`config.mk`:
```
export PLATFORM = asap7
export DESIGN_NAME = inst_fetch_flat
export DESIGN_NICKNAME = d
export VERILOG_FILES = /design/src/rtl/inst_fetch_if.sv /design/src/rtl/inst_fetch.sv /design/src/flat_wrapper.sv
export SDC_FILE = /design/constraint.sdc
export NUM_CORES = 1
export LEC_CHECK = 0
export BUFFER_PORTS_ARGS = -buffer_cell BUFx2_ASAP7_75t_R
export CAP_MARGIN = 20
export CORE_MARGIN = 1
export CORE_UTILIZATION = 50
export CORNER = BC
export DETAILED_ROUTE_END_ITERATION = 7
export GPL_TIMING_DRIVEN = 0
export PLACE_DENSITY = 0.68
export SETUP_SLACK_MARGIN = 30.0
export SYNTH_ARGS = -nofsm -noshare
export SYNTH_HDL_FRONTEND = slang
export SYNTH_SLANG_ARGS = --single-unit
```
`constraint.sdc`:
```
# times in ps, capacitances in fF
create_clock -name clk -period 330 [get_ports clk]
set_clock_uncertainty 5 [all_clocks]
set_input_delay 16.5 -clock clk [delete_from_list [all_inputs] [get_ports clk]]
set_output_delay 16.5 -clock clk [all_outputs]
set_load 5 [all_outputs]
```
`src/rtl/inst_fetch_if.sv`:
```
// Fetch-stage bus bundle: memory-controller PC handshake plus the decoder-facing queue head.
interface inst_fetch_if #(
  parameter int unsigned ADDR_WIDTH = 32,
  parameter int unsigned INST_WIDTH = 32
);
  logic                  if_get_pc;
  logic [ADDR_WIDTH-1:0] pc_get;
  logic                  if_out_inst_to_pc;
  logic [INST_WIDTH-1:0] inst_out_to_pc;
  logic                  if_inst_valid;
  logic [INST_WIDTH-1:0] inst_out;
  logic [ADDR_WIDTH-1:0] inst_pc_out;
  logic                  inst_pred_jump;
  logic [ADDR_WIDTH-1:0] inst_pred_pc;
  logic                  decoder_ready;

  modport master (
    output if_get_pc, pc_get, if_inst_valid, inst_out, inst_pc_out, inst_pred_jump, inst_pred_pc,
    input  if_out_inst_to_pc, inst_out_to_pc, decoder_ready
  );

  modport slave (
    input  if_get_pc, pc_get, if_inst_valid, inst_out, inst_pc_out, inst_pred_jump, inst_pred_pc,
    output if_out_inst_to_pc, inst_out_to_pc, decoder_ready
  );
endinterface

```
`src/rtl/inst_fetch.sv`:
```
// Instruction fetch stage: one outstanding PC request, static next-PC prediction,
// and a small queue of {pc, inst, prediction} entries drained by the decoder.
module inst_fetch #(
  parameter int unsigned QUEUE_DEPTH = 8,
  parameter int unsigned ADDR_WIDTH  = 32,
  parameter int unsigned INST_WIDTH  = 32
) (
  input  logic                  clk,
  input  logic                  rst,
  input  logic                  rdy,
  input  logic                  clear,
  input  logic [ADDR_WIDTH-1:0] clear_pc,
  inst_fetch_if.master          bus
);
  localparam int unsigned PTR_W = $clog2(QUEUE_DEPTH);
  localparam int unsigned CNT_W = PTR_W + 1;
  localparam logic [6:0]  OP_JAL    = 7'b1101111;
  localparam logic [6:0]  OP_BRANCH = 7'b1100011;

  typedef struct packed {
    logic [ADDR_WIDTH-1:0] pc;
    logic [INST_WIDTH-1:0] inst;
    logic                  jump;
    logic [ADDR_WIDTH-1:0] target;
  } entry_t;

  typedef enum logic [1:0] {IDLE, FETCH, HOLD} state_t;

  state_t                state;
  logic [ADDR_WIDTH-1:0] pc;
  logic [ADDR_WIDTH-1:0] pc_get_q;
  logic                  if_get_pc_q;
  logic [PTR_W-1:0]      head;
  logic [PTR_W-1:0]      tail;
  logic [CNT_W-1:0]      count;
  entry_t                queue [QUEUE_DEPTH];

  logic [INST_WIDTH-1:0] instr_c;
  logic [ADDR_WIDTH-1:0] j_imm_c;
  logic [ADDR_WIDTH-1:0] b_imm_c;
  logic                  pred_jump_c;
  logic [ADDR_WIDTH-1:0] pred_pc_c;
  logic                  push_c;
  logic                  pop_c;
  entry_t                head_c;

  assign instr_c = bus.inst_out_to_pc;
  assign j_imm_c = {{(ADDR_WIDTH-21){instr_c[31]}}, instr_c[31], instr_c[19:12],
                    instr_c[20], instr_c[30:21], 1'b0};
  assign b_imm_c = {{(ADDR_WIDTH-13){instr_c[31]}}, instr_c[31], instr_c[7],
                    instr_c[30:25], instr_c[11:8], 1'b0};

  // Static prediction: JAL and backward branches taken, everything else falls through.
  always_comb begin
    pred_jump_c = 1'b0;
    pred_pc_c   = pc + ADDR_WIDTH'(4);
    if (instr_c[6:0] == OP_JAL) begin
      pred_jump_c = 1'b1;
      pred_pc_c   = pc + j_imm_c;
    end else if (instr_c[6:0] == OP_BRANCH && instr_c[31]) begin
      pred_jump_c = 1'b1;
      pred_pc_c   = pc + b_imm_c;
    end
  end

  assign push_c = (state == FETCH) && bus.if_out_inst_to_pc;
  assign pop_c  = (count != '0) && bus.decoder_ready;

  // Entry storage needs no reset; the empty flag gates every head output.
  always_ff @(posedge clk) begin
    if (rdy && !clear && push_c) begin
      queue[tail] <= '{pc: pc, inst: instr_c, jump: pred_jump_c, target: pred_pc_c};
    end
  end

  always_ff @(posedge clk or negedge rst) begin
    if (!rst) begin
      state       <= IDLE;
      pc          <= '0;
      pc_get_q    <= '0;
      if_get_pc_q <= 1'b0;
      head        <= '0;
      tail        <= '0;
      count       <= '0;
    end else if (rdy) begin
      if (clear) begin
        state       <= IDLE;
        pc          <= clear_pc;
        if_get_pc_q <= 1'b0;
        head        <= '0;
        tail        <= '0;
        count       <= '0;
      end else begin
        head  <= head + PTR_W'(pop_c);
        tail  <= tail + PTR_W'(push_c);
        count <= count + CNT_W'(push_c) - CNT_W'(pop_c);
        case (state)
          IDLE: begin
            if (count < CNT_W'(QUEUE_DEPTH)) begin
              pc_get_q    <= pc;
              if_get_pc_q <= 1'b1;
              state       <= FETCH;
            end
          end
          FETCH: begin
            if (push_c) begin
              pc          <= pred_pc_c;
              if_get_pc_q <= 1'b0;
              state       <= HOLD;
            end
          end
          // pc_get stays on the old PC for one cycle so the icache fill lands correctly.
          HOLD:    state <= IDLE;
          default: state <= IDLE;
        endcase
      end
    end
  end

  assign head_c = (count != '0) ? queue[head] : '0;

  assign bus.if_get_pc      = if_get_pc_q;
  assign bus.pc_get         = pc_get_q;
  assign bus.if_inst_valid  = (count != '0);
  assign bus.inst_out       = head_c.inst;
  assign bus.inst_pc_out    = head_c.pc;
  assign bus.inst_pred_jump = head_c.jump;
  assign bus.inst_pred_pc   = head_c.target;
endmodule

```
`src/flat_wrapper.sv`:
```
// flat-port wrapper written by rule: the top's interface ports become plain ports
module inst_fetch_flat 
#(
  parameter int unsigned QUEUE_DEPTH = 8,
  parameter int unsigned ADDR_WIDTH  = 32,
  parameter int unsigned INST_WIDTH  = 32
)
  (clk, rst, rdy, clear, clear_pc, bus_if_get_pc, bus_pc_get, bus_if_inst_valid, bus_inst_out, bus_inst_pc_out, bus_inst_pred_jump, bus_inst_pred_pc, bus_if_out_inst_to_pc, bus_inst_out_to_pc, bus_decoder_ready);
  inst_fetch_if #(.ADDR_WIDTH(ADDR_WIDTH), .INST_WIDTH(INST_WIDTH)) bus_i ();
  input  logic clk;
  input  logic rst;
  input  logic rdy;
  input  logic clear;
  input  logic [ADDR_WIDTH-1:0] clear_pc;
  output wire logic [$bits(bus_i.if_get_pc)-1:0] bus_if_get_pc;
  output wire logic [$bits(bus_i.pc_get)-1:0] bus_pc_get;
  output wire logic [$bits(bus_i.if_inst_valid)-1:0] bus_if_inst_valid;
  output wire logic [$bits(bus_i.inst_out)-1:0] bus_inst_out;
  output wire logic [$bits(bus_i.inst_pc_out)-1:0] bus_inst_pc_out;
  output wire logic [$bits(bus_i.inst_pred_jump)-1:0] bus_inst_pred_jump;
  output wire logic [$bits(bus_i.inst_pred_pc)-1:0] bus_inst_pred_pc;
  input wire logic [$bits(bus_i.if_out_inst_to_pc)-1:0] bus_if_out_inst_to_pc;
  input wire logic [$bits(bus_i.inst_out_to_pc)-1:0] bus_inst_out_to_pc;
  input wire logic [$bits(bus_i.decoder_ready)-1:0] bus_decoder_ready;
  assign bus_if_get_pc = bus_i.if_get_pc;
  assign bus_pc_get = bus_i.pc_get;
  assign bus_if_inst_valid = bus_i.if_inst_valid;
  assign bus_inst_out = bus_i.inst_out;
  assign bus_inst_pc_out = bus_i.inst_pc_out;
  assign bus_inst_pred_jump = bus_i.inst_pred_jump;
  assign bus_inst_pred_pc = bus_i.inst_pred_pc;
  assign bus_i.if_out_inst_to_pc = bus_if_out_inst_to_pc;
  assign bus_i.inst_out_to_pc = bus_inst_out_to_pc;
  assign bus_i.decoder_ready = bus_decoder_ready;
  inst_fetch #(.QUEUE_DEPTH(QUEUE_DEPTH), .ADDR_WIDTH(ADDR_WIDTH), .INST_WIDTH(INST_WIDTH)) u_core (.clk(clk), .rst(rst), .rdy(rdy), .clear(clear), .clear_pc(clear_pc), .bus(bus_i));
endmodule
```
-- Yosys cells after proc, flatten, opt, wreduce, memory -nomap -nowiden
Memory sizes are Yosys's and may differ from the RTL's.
Index checks and enable logic that the tools add are counted.
W data, S select, Z words.
- $add $sub $neg: 7
- magnitude comparators: 1
- equal/unequal tests: 5
- muxes and demuxes: 21
- bitwise gates (word level): 1
- reductions and logical operators: 15
- operators with widths (operator ; count):
    $mux W32 ; 5
    $mux W97 ; 1
    $add A32 B32 Y32 ; 2
    $add A32 B3 Y32 const B ; 1
    $eq A7 B7 Y1 const B ; 2
    $reduce_and A4 Y1 ; 2
    $mux W1 ; 7
    $add A3 B1 Y3 ; 2
    $mux W2 ; 3
    $mux W3 ; 2
    $ne A3 B2 Y1 const B ; 2
    $reduce_and A3 Y1 ; 2
    $logic_and A1 B1 Y1 ; 5
    $add A4 B1 Y4 ; 1
    $lt A4 B4 Y1 const B ; 1
    $mux W4 ; 1
    $pmux W2 S2 ; 1
    $reduce_bool A2 Y1 ; 2
    $reduce_bool A4 Y1 ; 1
    $sub A4 B1 Y4 ; 1
    $reduce_bool A3 Y1 ; 1
    $eq A2 B1 Y1 const B ; 1
    $logic_not A2 Y1 ; 1
    $pmux W1 S2 ; 1
    other kinds (2) ; 2
- bits in registers: 77
- memory bits (writable): 776
- output and inout port bits: 131
- memories kept: 1
- memory list (memory ; depth ; bits a word ; rd ports ; clocked after Yosys merged registers in ; wr ports ; line ; RTL):
    u_core.queue ; 8 ; 97 ; 1 ; 0 ; 1 ; inst_fetch.sv:36 ; entry_t queue [QUEUE_DEPTH];

-- Logic depth before layout (Yosys ltp)
Gate-level depths: netlist (run 1).
- word-level depth: 7
- gate-level depth with buffers: 15
- mapped depth without buffers: 13

-- Worst setup path before layout (run 1)
OpenSTA, ideal clock, no wires.
- kind: register to register
- from: reg u_core.pc[1]
- to: mem u_core.queue[1][25] (netlist bit)
- setup time: 15.1 ps
- arrival: 337.6 ps
- required time: 309.9 ps
- slack: -27.7 ps
- stages on the path, launching flop included: 15
- path buffers: 1
- clock period less this slack: 357.7 ps
- path through: DFFASRHQNx1 -> BUFx2 -> INVx1 -> AND2x2 -> FAx1 -> INVx1 -> MAJx2 -> AO221x1 -> NAND3x1 -> OA21x2 -> AOI221x1 -> OR4x1 -> NAND3x1 -> AO21x1 -> OA21x2
- word-level cells in the longest chain between the ends: 3
- elaborated cells between the ends (all ways): 5
- RTL lines (item ; line ; RTL):
    start, declared ; inst_fetch.sv:30 ; logic [ADDR_WIDTH-1:0] pc;
    start signal, assigned ; inst_fetch.sv:88 ; pc <= clear_pc;
    start signal, assigned ; inst_fetch.sv:107 ; pc <= pred_pc_c;
    $add A32 B3 Y32 / $add A32 B32 Y32 (equally long branches) ; inst_fetch.sv:56, inst_fetch.sv:62 ;
    $mux W32 ; inst_fetch.sv:60 ; end else if (instr_c[6:0] == OP_BRANCH && instr_c[31]) begin
    $mux W32 (*) ; inst_fetch.sv:57 ; if (instr_c[6:0] == OP_JAL) begin
    end, declared ; inst_fetch.sv:36 ;
Every way passes the cells marked *; elsewhere a longest branch is shown, timed or not.

-- Final worst setup path (run 1)
- from: reg u_core.pc[2]
- to: mem u_core.queue[0][28] (netlist bit)
Same word-level chain as after synthesis.

==> impl_results.md, run 1 <==
* I/O pin total at 201
* Final-report setup violation count at 188
* Final number of hold-violating endpoints at 0
* Wire length after detailed routing at 21700 microns
* Worst hold path class: input port to asynchronous set/reset pin
* Synthesized area divided by synthesized cell count at 0.123 sq um
* Number of unique standard cell types used by synthesis at 45
* Synthesized cell area at 650 sq um
* Area of the placeable core at 1290 sq um
* Via Count at 54017
* Number of remaining DRC errors at 0
* Width of the chip at 38.0 microns
* Area leader, netlist: DFFHQNx1
* M3 wire length at 10200 microns
* Number of instances in the synthesized netlist at 5264
* CP Data Arrival Time at 430 ps
* Register area share after synthesis at 39.0%
* Slew headroom at 70.7%
* Synth cell count leaders: 768 x DFFHQNx1, 691 x NAND2x1, 598 x AO21x1, 493 x INVx1, 486 x BUFx2
* Wire length of the first global-routing pass at 29400 microns
* Min Tclk post-route at 363 ps
* Crit path required time at 397 ps
* Final setup margin at -32.6 ps
* Full die area at 1450 sq um
* Reg clk slew, reported paths at 17 ps
* Area share of the leading cell type in the synthesized netlist at 34.5%
* DR pass1 iterations at 6
* Worst-skew pair later-pin latency at 83 ps
* Final cell count without fillers at 6407
* Total number of H-tree levels at 2
* Category of the critical setup timing path: flop to flop
* Worst setup startpoint: u_core.pc[2]
* GRT Max-Usage Layer: M2
* Number of nets in the finished design at 6112
* Drt first-iter violations at 1247
* Largest cells by area after synthesis: DFFHQNx1 34%, NAND2x1 9.3%, AO21x1 8.1%
* Via count of the first global-routing pass at 44836
* Row cnt at 133
* M2 WL at 7310 microns
* Vert. Die Dim at 38.0 microns
* Setup TNS at -2274 ps
* Highest net fanout along the worst path at 5
* Cell count of the worst reg-to-reg path at 13
* Setup slack, reg-to-reg at -33 ps
* M4 Use GR at 6.47%
* Post-synthesis register bit count at 845
* Global placement routability congestion at 0.665
* Synth Warn # at 1
* Reg2Reg Launch Point: u_core.pc[2]
* Violations in the final reports: setup timing
* Placed wire-length estimate after detailed placement at 15100 microns
* Global-route usage over all layers at 17.0%
* Growth of design area from synthesis to finish at 18.2%
* Average detailed-routed wire length per instance at 3.38 microns
* Leakage power at 579 nW
* Reg2Reg Capture Point: u_core.queue[0][28]
* Number of placed instances with taps included at 5868
* Post-synth top flop: DFFHQNx1
* Total power per unit cell area at 23500 nW/um^2
* Status: finished with violations
* Antenna cell count at 0
* Effective utilization at floorplan at 50.2%
* Layout Cell Area excl Fill at 768 sq um
* Slew @ Worst Pin at 93.6 ps
* Clock Sinks at 845
* Clock tree from TritonCTS: done
* Post-route ant nets at 0
* M3 track demand over resource in global routing at 33.9%
* Post-place instance area at 678 sq um
* Fraction of layout instances using a drive strength above 1 at 42.6%
* Final Core Density at 59.4%
* M2 Usage GRT at 39.4%
* Buffer levels on the longest clock path at 3
* Placement Setup Slack at -43.4 ps
* Ratio of final minimum period to clock period at 110%
* Most frequently used cell type in the post-synthesis netlist: DFFHQNx1
* Average vias per placed instance at 8.43
* Kind of end point of the critical path: flop
* Post-synthesis async set-or-reset flop share at 9.11%
* Kind of start point of the critical path: flop
* Number of port buffers at 193
* Routed length on M4 at 3470 microns
* Setup repair after global routing missed its margin: true
* Pins over their slew limit at 0
* Number of maximum-capacitance violations at 0
* TritonCTS Buffers at 46
* Worst ir drop on vdd at 9980 uV
* Maximum frequency from static timing analysis at 2760 MHz
* Maximum number of pins on one net before global-route repair at 33
* CTS Root Buffer Type: BUFx8
* Global route overflow at 0
[critical path, cell delays in order (launching register included)]
cell         delay [ps]
DFFASRHQNx1          43
BUFx6f               17
OR5x1                32
BUFx3                15
OR3x2                31
BUFx6f               17
OR3x2                27
OR4x1                32
BUFx3                17
XOR2x2               18
AND2x2               14
AO221x2              33
BUFx6f               18
OA21x2               22
[per-stage QoR]
stage | power (mW) | hold slack (ps)
2_1_floorplan | 11.4 | -5.40
3_3_place_gp | 13.0 | 28.2
3_5_place_dp | 13.0 | 19.3
4_1_cts | 17.5 | 0.0999
5_1_grt | 18.4 | 1.64
6_report | 18.1 | 6.73
[logic make-up after synthesis]
group                    share of synthesized area (%)
AO/OA/AOI/OAI                                     27.2
AND/OR/NAND/NOR                                   22.0
buffers and inverters                             8.90
flip-flops                                        39.0
XOR/XNOR                                          2.57
adder cells (fa/ha/maj)                          0.276
other                                          0.00673
[layout by cell type (no fill, tap or decap), types with 39 or more instances in the layout]
cell type / count
BUFx3: 153
NAND2x1: 678
OA211x2: 421
TIEHIx1: 77
AO21x1: 586
AND2x2: 193
OA21x2: 479
BUFx6f: 185
INVx1: 481
BUFx2: 681
BUFx16f: 44
DFFHQNx1: 768
BUFx12f: 86
DFFASRHQNx1: 77
OR2x2: 72
AOI21x1: 99
OR3x1: 157
XNOR2x2: 82
NOR2x1: 271
BUFx4f: 39
AND3x1: 145
[layer usage]
metal	part of all wire, %	up-vias
M1	-	18990
M4	16	449
M2	34	29892
M6	0.18	2
M3	47	4658
M5	3.0	26
M7	0	-
[worst max path at each step]
stage,endpoint,slack [ps],depth (start not counted)
after global placement,u_core.queue[1][25],-43,14
after global routing,u_core.queue[2][19],-38,15
after CTS,u_core.queue[0][19],-27,15
after floorplan,u_core.pc[31],-4,12
after detailed placement,u_core.queue[2][25],-43,14
final,u_core.queue[0][28],-33,13
[cell type report]
| class | count | area (sq um) |
|---|---|---|
| tie | 77 | 3.37 |
| multi-input combinational | 3437 | 342 |
| fill | 6766 | 525 |
| sequential | 845 | 253 |
| inverter | 493 | 22.0 |
| timing repair buffer | 646 | 66.4 |
| buffer | 493 | 50.8 |
| clock inverter | 15 | 2.14 |
| tap | 333 | 9.71 |
| clock buffer | 68 | 18.7 |
[state kept, by name, indices dropped and copies added (netlist names)]
| name | flops |
|---|---|
| u_core.bus.if_get_pc | 1 |
| u_core.queue | 768 |
| u_core.head | 3 |
| u_core.bus.pc_get | 32 |
| u_core.count | 4 |
| u_core.tail | 3 |
| u_core.pc | 32 |
| u_core.state | 2 |
[power breakdown]
part	switching, mW	leakage [nW]	internal (mW)	total, mW
clock	1.49	19.9	1.64	3.14
combinational	4.57	439	5.04	9.62
sequential	0.368	120	4.95	5.32
total	6.43	579	11.6	18.1
[repair_timing]
item                                    4_1_cts  5_1_grt
setup buffers                                79       70
gates resized for setup                     683      245
gates cloned                                 31       16
endpoints found under the hold margin       373        0
hold buffers                                260        0
endpoints found under the setup margin      529      627
pin swaps                                   113      170
Power figures use the tool's default switching activity.
==> run 2: changes to the inputs <==
--- a/config.mk
+++ b/config.mk
@@ -12,7 +12,7 @@
 export CORNER = BC
 export DETAILED_ROUTE_END_ITERATION = 7
 export GPL_TIMING_DRIVEN = 0
-export PLACE_DENSITY = 0.68
+export PLACE_DENSITY_LB_ADDON = 0.08
 export SETUP_SLACK_MARGIN = 30.0
 export SYNTH_ARGS = -nofsm -noshare
 export SYNTH_HDL_FRONTEND = slang
==> impl_results.md, run 2 (synthesized netlist as in run 1, its figures left out) <==
* Width of the chip at 38.0 microns (unchanged)
* Number of maximum-capacitance violations at 0 (unchanged)
* Final-report setup violation count at 206 (was 188)
* M2 WL at 7850 microns (was 7310 microns)
* Routed length on M4 at 3190 microns (was 3470 microns)
* Reg2Reg Launch Point: u_core.pc[2] (unchanged)
* Slew @ Worst Pin at 88.4 ps (was 93.6 ps)
* M3 wire length at 10300 microns (was 10200 microns)
* Crit path required time at 394 ps (was 397 ps)
* Violations in the final reports: setup timing (unchanged)
* Total area of multi-input combinational cells at 341 sq um (was 342 sq um)
* M3 track demand over resource in global routing at 34.3% (was 33.9%)
* Global route overflow at 0 (unchanged)
* Clock Sinks at 845 (unchanged)
* Worst ir drop on vdd at 9060 uV (was 9980 uV)
* M4 Use GR at 5.65% (was 6.47%)
* Reg clk slew, reported paths at 16 ps (was 17 ps)
* Number of remaining DRC errors at 0 (unchanged)
* Number of nets in the finished design at 6068 (was 6112)
* CP Data Arrival Time at 425 ps (was 430 ps)
* Wire length of the first global-routing pass at 29500 microns (was 29400 microns)
* Maximum frequency from static timing analysis at 2770 MHz (was 2760 MHz)
* Count of filler cells inserted in the layout at 7192 (was 6766)
* DR pass1 iterations at 7 (was 6)
* Average vias per placed instance at 8.48 (was 8.43)
* Final setup margin at -30.9 ps (was -32.6 ps)
* Global-route usage over all layers at 17.1% (was 17.0%)
* Via count of the first global-routing pass at 44177 (was 44836)
* CTS Root Buffer Type: BUFx8 (unchanged)
* I/O pin total at 201 (unchanged)
* Min Tclk post-route at 361 ps (was 363 ps)
* Pins over their slew limit at 0 (unchanged)
* Final Core Density at 58.8% (was 59.4%)
* Post-route ant nets at 0 (unchanged)
* Placed wire-length estimate after detailed placement at 15300 microns (was 15100 microns)
* Max reg flops at 768 (unchanged)
* Kind of start point of the critical path: flop (unchanged)
* Total power per unit cell area at 23300 nW/um^2 (was 23500 nW/um^2)
* Total number of H-tree levels at 2 (unchanged)
* Number of port buffers at 193 (unchanged)
* Worst-case hold path end point: u_core.pc[17]
* Worst hold start: clear_pc[17]
* Highest net fanout along the worst path at 8 (was 5)
* M2 Usage GRT at 40.7% (was 39.4%)
* Commonest non-fill, non-tap cell in the layout: DFFHQNx1 (unchanged)
* Setup repair after global routing missed its margin: true (unchanged)
* Worst hold path class: input port to flop (was input port to asynchronous set/reset pin)
* Row cnt at 133 (unchanged)
* Area of the placeable core at 1290 sq um (unchanged)
* Kind of end point of the critical path: flop (unchanged)
* Leakage power at 569 nW (was 579 nW)
* Ratio of final minimum period to clock period at 109% (was 110%)
* Growth of design area from synthesis to finish at 17.0% (was 18.2%)
* Buffer levels on the longest clock path at 3 (unchanged)
* Wire length after detailed routing at 21900 microns (was 21700 microns)
* Vert. Die Dim at 38.0 microns (unchanged)
* GRT Max-Usage Layer: M2 (unchanged)
* Leading cell types in the layout, fill and taps excluded: 768 x DFFHQNx1, 698 x BUFx2, 679 x NAND2x1, 590 x AO21x1, 480 x INVx1 (was 768 x DFFHQNx1, 681 x BUFx2, 678 x NAND2x1, 586 x AO21x1, 481 x INVx1)
* Cell count of the worst reg-to-reg path at 15 (was 13)
* Final number of hold-violating endpoints at 0 (unchanged)
* Average detailed-routed wire length per instance at 3.45 microns (was 3.38 microns)
* Category of the critical setup timing path: flop to flop (unchanged)
* Global placement routability congestion at 0.655 (was 0.665)
* Area of all sequential standard cells at 253 sq um (unchanged)
* Via Count at 53960 (was 54017)
* Post-Route Hold Slack at 6.01 ps (was 6.73 ps)
* Fraction of layout instances using a drive strength above 1 at 42.1% (was 42.6%)
* Maximum number of pins on one net before global-route repair at 36 (was 33)
* Reg2Reg Capture Point: u_core.queue[3][19] (was u_core.queue[0][28])
* Drt first-iter violations at 1176 (was 1247)
* Antenna cell count at 0 (unchanged)
* Effective utilization at floorplan at 50.2% (unchanged)
* Register bank with the most flops: u_core.queue (unchanged)
* Worst-skew pair later-pin latency at 85 ps (was 83 ps)
* TritonCTS Buffers at 46 (unchanged)
* Number of instances on the worst hold path at 6
* Status: finished with violations (unchanged)
* Setup slack, reg-to-reg at -31 ps (was -33 ps)
* Clock tree from TritonCTS: done (unchanged)
* Slew headroom at 72.4% (was 70.7%)
* Full die area at 1450 sq um (unchanged)
==> run 2: final cells by class <==
| class | instances | share of cell area, % |
|---|---|---|
| tie cells | 77 | 0.443 |
| multi-input cells | 3436 | 44.9 |
| inverters | 493 | 2.92 |
| repair buffers | 603 | 8.02 |
| clock buffers | 76 | 2.52 |
| well taps | 333 | 1.28 |
| clock inverters | 9 | 0.157 |
| flip-flops and latches | 845 | 33.3 |
| plain buffers | 493 | 6.52 |
==> run 2: critical path, stage by stage (launching register included) <==
cell and delay [ps]:
DFFASRHQNx1 43, BUFx6f 16, INVx3 5, BUFx6f 13, FAx1 20, INVx1 9
MAJx2 22, AO221x1 26, NAND3x1 19, BUFx3 18, AOI21x1 10, AO221x1 26
OA211x2 25, AO21x1 19, XNOR2x2 31, OA21x2 24
==> run 2: how the worst max path moves through the flow <==
stage                  from                  end  slack [ps]  cells after the start
2_1_floorplan  u_core.pc[6]        u_core.pc[31]          -4                     12
3_3_place_gp   u_core.pc[2]  u_core.queue[3][25]         -47                     14
3_5_place_dp   u_core.pc[2]  u_core.queue[1][25]         -49                     14
4_1_cts        u_core.pc[1]  u_core.queue[3][21]         -32                     16
5_1_grt        u_core.pc[1]  u_core.queue[4][19]         -35                     15
6_report       u_core.pc[2]  u_core.queue[3][19]         -31                     15
==> run 2: per-layer routing <==
metal / vias up / share of wire, %
M6: 4 / 0.16
M7: - / 0.050
M3: 4518 / 47
M5: 22 / 2.5
M1: 18903 / -
M2: 30061 / 36
M4: 452 / 15
==> run 2: power breakdown <==
| part | internal [mW] | switching, mW | leakage [nW] |
|---|---|---|---|
| clock network | 1.63 | 1.46 | 19.3 |
| registers | 4.95 | 0.368 | 120 |
| logic | 4.82 | 4.48 | 429 |
==> run 2: what timing repair did <==
action,CTS,global route
resized for setup,644,194
setup buffers,58,59
endpoints found under the hold margin,370,0
pin swaps,65,124
endpoints found under the setup margin,499,483
cloned,21,20
hold buffers,254,0
==> run 2: through the flow <==
stage	power, mW	TNS, ps	worst slack, ps	cell area [sq um]	std cells
6_report	17.7	-3357	-30.9	761	6365
5_1_grt	18.0	-4600	-35.3	761	6365
3_3_place_gp	12.9	-4037	-46.8	678	5866
2_1_floorplan	11.4	-8.12	-4.17	654	5340
4_1_cts	17.2	-2388	-31.8	745	6286
3_5_place_dp	13.0	-4103	-48.5	678	5868
==> run 3: changes to the inputs <==
--- a/config.mk
+++ b/config.mk
@@ -13,6 +13,7 @@
 export DETAILED_ROUTE_END_ITERATION = 7
 export GPL_TIMING_DRIVEN = 0
 export PLACE_DENSITY_LB_ADDON = 0.08
+export REMOVE_ABC_BUFFERS = 1
 export SETUP_SLACK_MARGIN = 30.0
 export SYNTH_ARGS = -nofsm -noshare
 export SYNTH_HDL_FRONTEND = slang
==> impl_results.md, run 3 (synthesized netlist as in run 1, its figures left out) <==
* Status: finished with violations (unchanged)
* Violations in the final reports: setup timing (unchanged)
* Slew @ Worst Pin at 262 ps (was 88.4 ps)
* Ratio of final minimum period to clock period at 108% (was 109%)
* Net switching share of the total power at 34.6% (was 35.6%)
* Total number of H-tree levels at 2 (unchanged)
* Kind of end point of the critical path: output port (was flop)
* Net switching component of the power at 6.13 mW (was 6.30 mW)
* Reg2Reg Launch Point: u_core.state[0] (was u_core.pc[2])
* Leading cell types in the layout, fill and taps excluded: 768 x DFFHQNx1, 675 x NAND2x1, 586 x AO21x1, 478 x OA21x2, 471 x INVx1 (was 768 x DFFHQNx1, 698 x BUFx2, 679 x NAND2x1, 590 x AO21x1, 480 x INVx1)
* Worst hold start: bus_inst_out_to_pc[31] (was clear_pc[17])
* Row cnt at 133 (unchanged)
* Effective utilization at floorplan at 50.2% (unchanged)
* DR pass1 iterations at 5 (was 7)
* Global placement routability congestion at 0.589 (was 0.655)
* M2 WL at 7140 microns (was 7850 microns)
* Routed length on M4 at 2200 microns (was 3190 microns)
* Average vias per placed instance at 8.29 (was 8.48)
* Number of port buffers at 200 (was 193)
* Growth of design area from synthesis to finish at 18.6% (was 17.0%)
* Maximum number of pins on one net before global-route repair at 59 (was 36)
* Clock Sinks at 845 (unchanged)
* Register bank with the most flops: u_core.queue (unchanged)
* Worst-case hold path end point: u_core.queue[4][64] (was u_core.pc[17])
* Final-report setup violation count at 163 (was 206)
* Number of nets in the finished design at 5975 (was 6068)
* Count of filler cells inserted in the layout at 6874 (was 7192)
* Final setup margin at -25.7 ps (was -30.9 ps)
* Average detailed-routed wire length per instance at 3.06 microns (was 3.45 microns)
* Final Core Density at 59.6% (was 58.8%)
* Share of power burned in registers at 30.2% (was 30.1%)
* Total area of multi-input combinational cells at 345 sq um (was 341 sq um)
* Internal portion of total power at 11.6 mW (was 11.4 mW)
* Setup repair after global routing missed its margin: true (unchanged)
* Cell count of the worst reg-to-reg path at 8 (was 15)
* Full die area at 1450 sq um (unchanged)
* Post-route ant nets at 0 (unchanged)
* Placed wire-length estimate after detailed placement at 10500 microns (was 15300 microns)
* Highest net fanout along the worst path at 6 (was 8)
* Post-place instance area at 672 sq um (was 678 sq um)
* Worst hold path class: input port to flop (unchanged)
* Width of the chip at 38.0 microns (unchanged)
* Global-route usage over all layers at 15.0% (was 17.1%)
* Worst-skew pair later-pin latency at 81 ps (was 85 ps)
* Commonest non-fill, non-tap cell in the layout: DFFHQNx1 (unchanged)
* Wire length of the first global-routing pass at 26600 microns (was 29500 microns)
* M3 wire length at 9430 microns (was 10300 microns)
* Wire length after detailed routing at 19200 microns (was 21900 microns)
* Min Tclk post-route at 356 ps (was 361 ps)
* Area of the placeable core at 1290 sq um (unchanged)
* Pins over their slew limit at 0 (unchanged)
* Crit path required time at 309 ps (was 394 ps)
* Number of instances on the worst hold path at 4 (was 6)
* Drt first-iter violations at 1224 (was 1176)
* Buffer levels on the longest clock path at 3 (unchanged)
* Share of power burned in the clock network at 17.3% (was 17.4%)
* Max reg flops at 768 (unchanged)
* Leakage power at 593 nW (was 569 nW)
* Reg2Reg Capture Point: u_core.queue[3][96] (was u_core.queue[3][19])
* Final number of hold-violating endpoints at 0 (unchanged)
* Vert. Die Dim at 38.0 microns (unchanged)
* Layout Cell Area excl Fill at 771 sq um (was 761 sq um)
* TritonCTS Buffers at 46 (unchanged)
* I/O pin total at 201 (unchanged)
* Via Count at 51986 (was 53960)
* Fraction of layout instances using a drive strength above 1 at 41.6% (was 42.1%)
* Reg clk slew, reported paths at 15 ps (was 16 ps)
* Comb power frac at 52.5% (about the same)
* Antenna cell count at 0 (unchanged)
* Setup slack, reg-to-reg at -13 ps (was -31 ps)
* Post-Route Hold Slack at 6.57 ps (was 6.01 ps)
* Total power per unit cell area at 23000 nW/um^2 (was 23300 nW/um^2)
* Kind of start point of the critical path: flop (unchanged)
* Maximum frequency from static timing analysis at 2810 MHz (was 2770 MHz)
* Category of the critical setup timing path: flop to output port (was flop to flop)
* Global route overflow at 0 (unchanged)
* CP Data Arrival Time at 334 ps (was 425 ps)
* CTS Root Buffer Type: BUFx8 (unchanged)
* Clock tree from TritonCTS: done (unchanged)
* Worst ir drop on vdd at 9540 uV (was 9060 uV)
* Slew headroom at 18.0% (was 72.4%)
* Number of maximum-capacitance violations at 0 (unchanged)
* Via count of the first global-routing pass at 43127 (was 44177)
* Area of all sequential standard cells at 253 sq um (unchanged)
* Number of remaining DRC errors at 0 (unchanged)
[run 3: repair_timing]
item / in CTS / in global routing
resized for setup: 425 / 121
setup endpoints to repair: 804 / 553
gates cloned: 61 / 16
endpoints found under the hold margin: 348 / 6
pin swaps: 203 / 158
setup buffers: 232 / 68
hold buffers: 316 / 3
[run 3: cell type report]
cell class	count	area share (%)
clock inverter	5	0.0530
multi-input combinational	3452	44.8
tie	77	0.437
timing repair inverter	5	0.0813
sequential	845	32.8
clock buffer	79	2.53
inverter	493	2.97
tap	333	1.26
timing repair buffer	982	15.0
[run 3: per-layer routing]
layer  up-vias  GRT usage (%)  share of wire (%)
M1       18745              -                  -
M2       29290           36.2                 37
M3        3628           31.3                 49
M4         312           3.01                 11
M5           9           2.26                2.1
M6           2         0.0170              0.063
M7           -         0.0421              0.031
[run 3: through the flow]
stage / setup slack (ps) / power, mW / setup TNS (ps) / cells
6_report: -25.7 / 17.7 / -2098 / 6271
5_1_grt: -35.3 / 18.1 / -3363 / 6271
4_1_cts: -25.7 / 17.3 / -1781 / 6184
3_5_place_dp: -238 / 13.0 / -75657 / 5491
3_3_place_gp: -3018 / 10.3 / -767232 / 5380
2_1_floorplan: -1752 / 9.98 / -346936 / 4847
[run 3: worst max path at each step]
stage,from,end
final,u_core.head[1],bus_inst_out[31]
after global routing,u_core.head[1],bus_inst_pred_pc[26]
after floorplan,u_core.head[0],bus_inst_out[0]
after detailed placement,bus_inst_out_to_pc[31],u_core.pc[18]
after global placement,u_core.head[0],bus_inst_pc_out[9]
after CTS,u_core.head[1],bus_inst_out[31]
[run 3: power groups by stage]
stage	combinational, mW	clock (mW)	sequential (mW)
floorplan	4.33	0	5.64
global placement	4.61	0	5.68
detailed placement	7.34	0	5.63
CTS	8.91	3.07	5.36
global route	9.56	3.17	5.38
finish	9.29	3.07	5.35
[run 3: critical path, stage by stage (launching register included)]
cell and delay (ps):
DFFASRHQNx1 51, BUFx3 21, BUFx16f 15, BUFx12f 12
BUFx12f 12, BUFx12f 13, BUFx12f 14, BUFx12f 15
OA211x2 26, OR3x1 20, OA211x2 29, BUFx6f 15
